--- config.mk ---
export PLATFORM = ihp-sg13g2
export DESIGN_NAME = addsub_nibble_serial_ctrl
export DESIGN_NICKNAME = d
export VERILOG_FILES = /design/src/rtl/addsub_nibble_serial_ctrl_pkg.sv /design/src/rtl/addsub_result_flags.sv /design/src/rtl/addsub_nibble_serial_ctrl.sv
export SDC_FILE = /design/constraint.sdc
export NUM_CORES = 1
export LEC_CHECK = 0
export ABC_AREA = 1
export BUFFER_PORTS_ARGS = -buffer_cell sg13g2_buf_4
export CELL_PAD_IN_SITES_DETAIL_PLACEMENT = 0
export CELL_PAD_IN_SITES_GLOBAL_PLACEMENT = 1
export CORE_ASPECT_RATIO = 0.7
export CORE_MARGIN = 20
export CORE_UTILIZATION = 26
export CTS_CLUSTER_DIAMETER = 40
export DETAILED_ROUTE_END_ITERATION = 10
export PLACE_DENSITY = 0.51
export SYNTH_ARGS = -nofsm -noshare
export SYNTH_HDL_FRONTEND = slang
export SYNTH_HIERARCHICAL = 1
export SYNTH_SLANG_ARGS = --single-unit
--- constraint.sdc ---
create_clock -name clk -period 1.4 [get_ports clk]
set_clock_uncertainty 0.1 [all_clocks]
set_input_delay 0.21 -clock clk [delete_from_list [all_inputs] [get_ports clk]]
set_output_delay 0.21 -clock clk [all_outputs]
set_load 0.005 [all_outputs]
--- src/rtl/addsub_nibble_serial_ctrl_pkg.sv ---
// Shared types for the nibble-serial add/subtract sequencer.
//   state_t      : controller FSM states
//   NIBBLE_W     : width of the external adder-subtractor slice
//   slice_drive(): maps (effective B nibble, running carry) onto the slice's
//                  b/cin inputs so that the slice computes a + nib_b + c.
package addsub_nibble_serial_ctrl_pkg;

  localparam int NIBBLE_W = 4;

  typedef enum logic [1:0] {IDLE, RUN, DONE} state_t;

  typedef struct packed {
    logic [NIBBLE_W-1:0] b;
    logic                cin;
  } slice_drv_t;

  // In subtract mode the slice adds ~b + 1. With cin = c, pre-inverting b
  // when c=1 turns that back into a + nib_b + 1, so the running carry can be
  // chained through the slice's mode input.
  function automatic slice_drv_t slice_drive(input logic [NIBBLE_W-1:0] nib_b,
                                             input logic                c);
    slice_drv_t d;
    d.b   = c ? ~nib_b : nib_b;
    d.cin = c;
    return d;
  endfunction

endpackage

--- src/rtl/addsub_result_flags.sv ---
// Combinational result flags for an add/subtract stage.
//   sum   : W-bit result (modulo 2^W)
//   c     : final carry-out (for subtract, 1 = no borrow)
//   a_msb : sign bit of operand A
//   b_msb : sign bit of the effective B operand (inverted B for subtract)
//   carry/ovf/zero : carry, signed overflow, result-is-zero
module addsub_result_flags #(
  parameter int W = 16
) (
  input  logic [W-1:0] sum,
  input  logic         c,
  input  logic         a_msb,
  input  logic         b_msb,
  output logic         carry,
  output logic         ovf,
  output logic         zero
);

  assign carry = c;
  // Same-signed operands producing a differently-signed result.
  assign ovf   = (a_msb == b_msb) && (sum[W-1] != a_msb);
  assign zero  = (sum == '0);

endmodule

--- src/rtl/addsub_nibble_serial_ctrl.sv ---
// W-bit add/subtract (W = 4*NIBBLES) using one external 4-bit slice,
// one nibble per cycle, LSB nibble first.
//   clk, rst                   : clock, synchronous active-high reset
//   req_valid/ready, req_a/b/sub : operand request handshake
//   slice_a/b/cin, slice_s/c0  : external slice drive and result
//   rsp_valid/ready, rsp_sum/carry/ovf/zero : result handshake and flags
module addsub_nibble_serial_ctrl
  import addsub_nibble_serial_ctrl_pkg::*;
#(
  parameter  int NIBBLES = 4,
  localparam int W       = NIBBLE_W * NIBBLES
) (
  input  logic                clk,
  input  logic                rst,
  input  logic                req_valid,
  output logic                req_ready,
  input  logic [W-1:0]        req_a,
  input  logic [W-1:0]        req_b,
  input  logic                req_sub,
  output logic [NIBBLE_W-1:0] slice_a,
  output logic [NIBBLE_W-1:0] slice_b,
  output logic                slice_cin,
  input  logic [NIBBLE_W-1:0] slice_s,
  input  logic                slice_c0,
  output logic                rsp_valid,
  input  logic                rsp_ready,
  output logic [W-1:0]        rsp_sum,
  output logic                rsp_carry,
  output logic                rsp_ovf,
  output logic                rsp_zero
);

  localparam int             IW   = (NIBBLES > 1) ? $clog2(NIBBLES) : 1;
  localparam logic [IW-1:0]  LAST = IW'(NIBBLES - 1);

  state_t        state;
  logic [W-1:0]  a_q, beff_q;
  logic [IW-1:0] idx, nxt_idx;
  logic [W-1:0]  beff_in, sum_nxt;
  slice_drv_t    drv_first, drv_next;
  logic          f_carry, f_ovf, f_zero;

  function automatic logic [NIBBLE_W-1:0] nib(input logic [W-1:0]  v,
                                              input logic [IW-1:0] i);
    return v[int'(i)*NIBBLE_W +: NIBBLE_W];
  endfunction

  assign nxt_idx   = idx + 1'b1;
  assign beff_in   = req_sub ? ~req_b : req_b;
  assign drv_first = slice_drive(beff_in[NIBBLE_W-1:0], req_sub);
  // Slice outputs are registered, so the next nibble's drive is built from
  // the carry the slice is producing right now.
  assign drv_next  = slice_drive(nib(beff_q, nxt_idx), slice_c0);

  always_comb begin
    sum_nxt = rsp_sum;
    sum_nxt[int'(idx)*NIBBLE_W +: NIBBLE_W] = slice_s;
  end

  // Flags are evaluated on the sum including the nibble being written on the
  // final RUN edge, then registered into DONE.
  addsub_result_flags #(.W(W)) u_flags (
    .sum   (sum_nxt),
    .c     (slice_c0),
    .a_msb (a_q[W-1]),
    .b_msb (beff_q[W-1]),
    .carry (f_carry),
    .ovf   (f_ovf),
    .zero  (f_zero)
  );

  always_ff @(posedge clk) begin
    if (rst) begin
      state     <= IDLE;
      req_ready <= 1'b1;
      rsp_valid <= 1'b0;
      rsp_sum   <= '0;
      rsp_carry <= 1'b0;
      rsp_ovf   <= 1'b0;
      rsp_zero  <= 1'b0;
      idx       <= '0;
      a_q       <= '0;
      beff_q    <= '0;
      slice_a   <= '0;
      slice_b   <= '0;
      slice_cin <= 1'b0;
    end else begin
      case (state)
        IDLE: if (req_valid) begin
          a_q       <= req_a;
          beff_q    <= beff_in;
          idx       <= '0;
          req_ready <= 1'b0;
          slice_a   <= req_a[NIBBLE_W-1:0];
          slice_b   <= drv_first.b;
          slice_cin <= drv_first.cin;
          state     <= RUN;
        end
        RUN: begin
          rsp_sum <= sum_nxt;
          if (idx == LAST) begin
            rsp_valid <= 1'b1;
            rsp_carry <= f_carry;
            rsp_ovf   <= f_ovf;
            rsp_zero  <= f_zero;
            slice_a   <= '0;
            slice_b   <= '0;
            slice_cin <= 1'b0;
            state     <= DONE;
          end else begin
            idx       <= nxt_idx;
            slice_a   <= nib(a_q, nxt_idx);
            slice_b   <= drv_next.b;
            slice_cin <= drv_next.cin;
          end
        end
        DONE: if (rsp_ready) begin
          rsp_valid <= 1'b0;
          req_ready <= 1'b1;
          state     <= IDLE;
        end
        default: state <= IDLE;
      endcase
    end
  end

endmodule

==> results of run 1 <==
-- path summary, 6_finish.rpt --
check / start / to / slack, ns / cells after the start
worst max-delay path: idx[0] / rsp_zero / 0.13 / 12
worst min-delay path: req_a[11] / a_q[11] / 0.008 / 3
worst max register to register: idx[0] / rsp_zero / 0.13 / 12
worst min register to register: beff_q[4] / beff_q[4] / 0.20 / 2
-- kinds of logic (layout without fill, tap and decap cells) --
group	Yosys count	after routing
simple gates	133	133
compound gates	132	132
buf+inv	76	200
flops	62	62
xor+xnor	16	16
other cells	1	62
-- Yosys cell counts --
master    instances  area, sq um
nand2_1          45        326.6
buf_1            20        145.2
and2_1            1        9.072
nor3_1            2        18.14
nand3b_1          1        12.70
a21o_1            1        12.70
tiehi             1        7.258
dfrbpq_1         62         3037
buf_2             3        27.22
nor2b_1          11        99.79
a21oi_1          68        616.9
nand3_1          22        199.6
nand2b_1          4        36.29
o21ai_1          63        571.5
nor2_2            5        54.43
xnor2_1           8        116.1
nand2_2           4        43.55
inv_2             6        43.55
nor2b_2           1        12.70
xor2_1            8        116.1
inv_4             4        43.55
nor2_1           37        268.5
inv_1            43        234.1
-- per-layer routing --
layer | wire [um] | global-route usage | part of all wire | up-vias
Metal3 | 7734 | 0.1061 | 0.54 | 19
Metal1 | - | - | - | 1725
Metal2 | 6515 | 0.1126 | 0.45 | 1362
Metal5 | 0 | 0 | 0 | -
Metal4 | 94 | 0 | 0.0066 | 0
-- layout make-up --
type                       instances  area, sq um
clock inverter                     2        10.89
clock buffer                      17        749.3
inverter                          53        321.1
multi-input combinational        281         2518
fill                            1495        14010
tie                               62        450.0
timing repair buffer             128         1595
sequential                        62         3037
-- timing repair --
item,in CTS,in global routing
hold endpoints to repair,14,0
setup endpoints to repair,0,2
gates resized for setup,0,2
hold buffers,12,0
-- critical path: cells and delay by family (launching register included) --
kind	cells	cell delay, ns
compound gates	2	0.15
simple gates	6	0.47
buf+inv	4	0.24
flops	1	0.19
-- report_power, final --
| part | internal (uW) | switching (uW) | total, uW |
|---|---|---|---|
| Combinational | 272 | 301 | 573 |
| Clock | 1710 | 667 | 2380 |
| Sequential | 2560 | 61.0 | 2620 |
| Total | 4540 | 1030 | 5570 |
-- stage by stage --
stage | instances | hold slack, ns
floorplan | 481 | 0.1627
global placement | 574 | 0.1894
detailed placement | 574 | 0.1857
CTS | 605 | 0.009162
global route | 605 | 0.01465
finish | 605 | 0.008285
-- registers in the layout, indices dropped and copies added (netlist names) --
register	count
state	2
rsp_ovf	1
beff_q	16
rsp_carry	1
rsp_zero	1
a_q	12
slice_b	4
rsp_valid	1
slice_a	4
idx	2
slice_cin	1
req_ready	1
rsp_sum	16
==> flow_metrics.tcl, run 1 <==
set metrics [dict create \
    tns_ns 0 \
    fp.dieH_um 167.7 \
    grt_antenna_before_repair 0 \
    cts_setup_buffers 0 \
    die_area_sq_um 37280 \
    rsz0062_at_grt "false" \
    critPathMaxFanout 8 \
    setup_violations 0 \
    syn-cell-area_sq_um 6053 \
    synth_comb_area_leader "compound AO/OA/AOI/OAI gates" \
    grt_max_degree 17 \
    cp.arrival_ns 1.34 \
    layout_setup_ws_ns 0.1295 \
    syn_inst 420 \
    final_nets 647 \
    dr.first_iter.drc_count 92 \
    critPathRequiredTime_ns 1.47 \
    worst_path_max_delay_cell "dfrbpq_1" \
    drv_slew 0 \
    rows 33 \
    grt_pass1_vias 3397 \
    layout_common_cells "buf_4, a21oi_1, o21ai_1, dfrbpq_1, tiehi" \
    syn_to_final_growth_pct 43.44 \
    preCtsSetupSlack_ns 0.07585 \
    final_core_util 0.3826 \
    initial_core_util 0.2667 \
    setup.worst_path.end_class "register" \
    cts_root_buffer "buf_8" \
    finalPower_uw 5570 \
    final_area_sq_um 8682 \
    ys_ff_latch 62 \
    hold_viol 0 \
    path_clk_slew_ns 0.03 \
    ys_types 23 \
    worstSetupStartpointType "register" \
    synth.avg_cell_area_sq_um 14.41 \
    post-route-min-period_ns 1.270 \
    ioPinCount 72 \
    cts_tree "built" \
    layout_commonest_cell "buf_4" \
    grt_use_total 0.05468 \
    place.gp.congestion 0.4941 \
    via_count 3106 \
    drt_pass1_iterations 4 \
    crit_type "register to register" \
    core_sq_um 22690 \
    leakagePower_uw 0.9238 \
    placed_area_sq_um 7720 \
    grt_pass1_wl_um 22520 \
    overflow 0 \
    yosysSeqAreaShare 0.5018 \
    slew_headroom 0.9245 \
    hold_class "input port to register" \
    fmax_ghz 0.7871 \
    cap_violations 0 \
    status "finished, violations left" \
    portBuffers 71 \
    antenna_cells 0 \
    dieWidth_um 222.4 \
    tightest_slew_ns 0.1892 \
    numCtsBuffers 17 \
    violations "fanout limit" \
    cts_htree_levels 4 \
    insertion_delay_ns 0.29 \
    drive_above_1_share 0.2033 \
    antenna_left 0 \
    ir_drop_uv 19000 \
    wire_per_inst_um 23.71 \
    yosysWarnings 4 \
    synth-simple-area-share 0.1787 \
    slowest_delay_ns 0.19 \
    nWellTaps 0 \
    crit_chain "buf_2 > nor2_2 > nor2b_1 > a21oi_1 > inv_1 > inv_4 > nand2_2 > nor2_1 > nand2_1 > nor2_2 > inv_1 > a21oi_1" \
    clock_path_buffers 2 \
    synth_compound_area_frac 0.1984 \
    synth_mux_area_frac 0 \
    dp_hpwl_um 11810 \
    finalCritPeriodShare 0.9075 \
    detail_route.wirelength_um 14340 \
    drc 0 \
    drv_fanout 1 \
    clock_sinks 62 \
    avgViaCountPerCell 5.134 \
    power_density_nw_per_um2 641.6 \
    synthXorXnorAreaFrac 0.03837 \
]
No activity file was read; power rests on OpenSTA's default activity.
==> inputs of run 2 (changes only) <==
RECOVER_POWER = 50   (was not set)
==> flow_metrics.tcl, run 2 (synthesized netlist as in run 1, its figures left out) <==
set metrics [dict create \
    largestRegisters "beff_q: 16 flops, rsp_sum: 16 flops, a_q: 12 flops" \
    rsz0062_at_grt "false" \
    critPathLaunch "idx[0]" \
    cts_htree_levels 4 \
    grt_pass1_vias 3397 \
    crit_type "register to register" \
    hold_ws_ns 0.007279 \
    fillers 1497 \
    worstSetupStartpointType "register" \
    drc 0 \
    finalCritPeriodShare 0.9090 \
    post-route-min-period_ns 1.273 \
    grt_antenna_before_repair 0 \
    ir_drop_uv 18090 \
    grt_max_degree 17 \
    tightest_slew_ns 0.2424 \
    layout_common_cells "a21oi_1, o21ai_1, dfrbpq_1, tiehi" \
    drv_fanout 1 \
    wire_per_inst_um 23.79 \
    wl_metal2_um 6548 \
    numCtsBuffers 17 \
    overflow 0 \
    detail_route.wirelength_um 14390 \
    antenna_cells 0 \
    hold_class "input port to register" \
    r2r-start "idx[0]" \
    core_sq_um 22690 \
    wl_metal3_um 7748 \
    fmax_ghz 0.7858 \
    ioPinCount 72 \
    place.gp.congestion 0.4941 \
    antenna_left 0 \
    rows 33 \
    drt_pass1_iterations 4 \
    grt_pass1_wl_um 22520 \
    syn_to_final_growth_pct 43.20 \
    wl_metal4_um 97 \
    insertion_delay_ns 0.29 \
    critPathRequiredTime_ns 1.47 \
    power_density_nw_per_um2 641.0 \
    drv_slew 0 \
    cp.arrival_ns 1.34 \
    dieWidth_um 222.4 \
    initial_core_util 0.2667 \
    clock_path_buffers 2 \
    portBuffers 71 \
    status "finished, violations left" \
    dr.first_iter.drc_count 83 \
    final_nets 647 \
    finalPower_uw 5556 \
    cts_tree "built" \
    critPathMaxFanout 8 \
    via_count 3114 \
    fp.dieH_um 167.7 \
    leakagePower_uw 0.9185 \
    hold_start "req_a[11]" \
    setup_violations 0 \
    drive_above_1_share 0.1471 \
    hold_viol 0 \
    layout_commonest_cell "a21oi_1" \
    path_clk_slew_ns 0.03 \
    dp_hpwl_um 11810 \
    slew_headroom 0.9033 \
    grt_use_total 0.05468 \
    tns_ns 0 \
    clock_sinks 62 \
    cap_violations 0 \
    nWellTaps 0 \
    setup.worst_path.end_class "register" \
    cts_root_buffer "buf_8" \
    die_area_sq_um 37280 \
    avgViaCountPerCell 5.147 \
    violations "fanout limit" \
]
==> run 2: cell count changes in the layout (fill, tap and decap cells not counted) <==
cell and change:
nor2_1 +1, buf_4 -31, nor2_2 -1, dlygate4sd2_1 +30
buf_2 -2, buf_1 +3
==> run 2: power breakdown <==
group          switching (uW)  internal, uW
logic                     302           261
registers                56.2          2560
clock network             667          1710
==> run 2: cell type report <==
type                       instances  area, sq um  area share
tie                               62        450.0     0.05192
sequential                        62         3037      0.3504
clock inverter                     2        10.89    0.001256
timing repair buffer             128         1584      0.1828
inverter                          53        321.1     0.03705
multi-input combinational        281         2515      0.2901
clock buffer                      17        749.3     0.08646
==> run 2: per-stage QoR <==
step                        util  instances  cell area, sq um  setup WS [ns]
final                     0.3819        605              8667         0.1274
after global routing      0.3819        605              8667       0.004831
after CTS                 0.3823        605              8676        0.07809
after detailed placement  0.3402        574              7720        0.07585
after global placement    0.3402        574              7720        0.07405
after floorplan                -        481              6496         0.1777
==> run 2: worst paths after layout <==
kind          endpoint  slack, ns  cells past startpoint
min            a_q[11]      0.007                      3
max           rsp_zero       0.13                     12
max reg2reg   rsp_zero       0.13                     12
min reg2reg  rsp_valid       0.20                      2
==> run 2: per-layer routing <==
metal | global-route usage | part of all wire | vias to the layer above
Metal4 | 0 | 0.0067 | 0
Metal3 | 0.1061 | 0.54 | 20
Metal2 | 0.1126 | 0.45 | 1369
Metal5 | 0 | 0 | -
Metal1 | - | - | 1725
==> run 2: repair_timing <==
action,CTS,global route
endpoints found under the hold margin,14,0
gates resized for setup,0,2
setup buffers,0,0
hold buffers,12,0
setup endpoints to repair,0,2
==> run 2: worst max-delay path, stage by stage (launching register included) <==
cell	delay [ns]
dfrbpq_1	0.19
buf_2	0.10
nor2_2	0.15
nor2b_1	0.06
a21oi_1	0.09
inv_1	0.08
inv_4	0.03
nand2_2	0.04
nor2_1	0.08
nand2_1	0.08
nor2_2	0.06
inv_1	0.03
a21oi_1	0.06
==> inputs of run 3 (changes only) <==
HOLD_SLACK_MARGIN = 0.06   (was not set)
REMOVE_ABC_BUFFERS = 1   (was not set)
==> flow_metrics.tcl, run 3 (synthesized netlist as in run 1, its figures left out) <==
set metrics [dict create \
    nWellTaps 0 \
    layout_common_cells "a21oi_1, o21ai_1, tiehi, dfrbpq_1, inv_1" \
    cts_tree "built" \
    critPathRequiredTime_ns 1.46 \
    status "finished, violations left" \
    placed_area_sq_um 7767 \
    hold_viol 0 \
    cap_violations 0 \
    rows 33 \
    hold_class "input port to register" \
    crit_type "register to register" \
    numCtsBuffers 17 \
    dr.first_iter.drc_count 92 \
    via_count 3137 \
    leakagePower_uw 0.9029 \
    post-route-min-period_ns 1.291 \
    drv_slew 0 \
    clock_sinks 62 \
    cts_root_buffer "buf_8" \
    antenna_left 0 \
    cts_htree_levels 4 \
    finalCritPeriodShare 0.9219 \
    core_sq_um 22690 \
    slew_headroom 0.9029 \
    detail_route.wirelength_um 14900 \
    final_nets 667 \
    fp.dieH_um 167.7 \
    layout_commonest_cell "a21oi_1" \
    violations "fanout limit" \
    p_sw_uw 1029 \
    seqPwrFrac 0.467 \
    initial_core_util 0.2667 \
    rsz0062_at_grt "false" \
    ioPinCount 72 \
    tns_ns 0 \
    finalPower_uw 5599 \
    path_clk_slew_ns 0.03 \
    dp_hpwl_um 12000 \
    cp.arrival_ns 1.35 \
    pwr-share-clk 0.423 \
    insertion_delay_ns 0.29 \
    avgViaCountPerCell 5.019 \
    p_sw_frac 0.1838 \
    cts_setup_buffers 0 \
    grt_pass1_wl_um 23230 \
    syn_to_final_growth_pct 49.37 \
    drc 0 \
    drive_above_1_share 0.1520 \
    grt_max_degree 17 \
    tightest_slew_ns 0.2434 \
    die_area_sq_um 37280 \
    dieWidth_um 222.4 \
    critPathMaxFanout 8 \
    wire_per_inst_um 23.84 \
    grt_use_total 0.05640 \
    worstSetupStartpointType "register" \
    final_area_sq_um 9041 \
    ir_drop_uv 19090 \
    place.gp.congestion 0.4903 \
    largestRegisters "beff_q: 16 flops, rsp_sum: 16 flops, a_q: 12 flops" \
    portBuffers 71 \
    fmax_ghz 0.7748 \
    p_int_uw 4569 \
    setup.worst_path.end_class "register" \
    grt_pass1_vias 3466 \
    antenna_cells 0 \
    p_comb_frac 0.110 \
    overflow 0 \
    power_density_nw_per_um2 619.3 \
    drv_fanout 1 \
    clock_path_buffers 2 \
    drt_pass1_iterations 4 \
    setup_violations 0 \
    grt_antenna_before_repair 0 \
]
## run 3: through the flow
stage            util  hold slack, ns  cells  setup WS (ns)
2_1_floorplan       -          0.1627    458         -1.216
3_3_place_gp   0.3423          0.1771    575         0.1309
3_5_place_dp   0.3423          0.1843    575         0.1103
4_1_cts        0.3981         0.06609    625        0.09687
5_1_grt        0.3984         0.07743    625        0.01687
6_report       0.3984         0.07626    625         0.1093
## run 3: critical path: stages (launching register included)
cell      delay [ns]
dfrbpq_1        0.24
nor2_1          0.06
buf_2           0.13
buf_1           0.10
nor2_1          0.07
a21oi_1         0.06
nor2_1          0.08
and2_1          0.10
nand2_1         0.06
nor2_2          0.05
inv_1           0.04
a21oi_1         0.07
## run 3: power by group through the flow
stage               clock (uW)  combinational, uW  sequential, uW
floorplan                    0                284            2620
global placement             0                574            2640
detailed placement           0                577            2640
CTS                       2420                634            2620
global route              2490                697            2630
finish                    2370                616            2610
## run 3: layout make-up
type                       count  area (sq um)
inverter                      53         321.1
fill                        1466         13650
clock inverter                 2         10.89
multi-input combinational    281          2518
sequential                    62          3039
tie                           62         450.0
clock buffer                  17         749.3
timing repair buffer         148          1952
## run 3: per-layer routing
metal,up-vias,wire length [um],part of all wire,GRT usage
Metal1,1763,-,-,-
Metal2,1358,7445,0.50,0.1246
Metal4,0,62,0.0042,0
Metal5,-,0,0,0
Metal3,16,7393,0.50,0.1027
## run 3: what timing repair did
action                                  in CTS  in global routing
endpoints found under the hold margin       32                  0
endpoints found under the setup margin       0                  1
hold buffers                                31                  0
resized for setup                            0                  4
## run 3: worst paths after layout
check,cells past startpoint,slack [ns],startpoint,to
hold / removal,3,0.08,req_sub,beff_q[6]
hold reg to reg,2,0.19,beff_q[11],beff_q[11]
setup / recovery,11,0.11,idx[1],rsp_zero
setup reg to reg,11,0.11,idx[1],rsp_zero
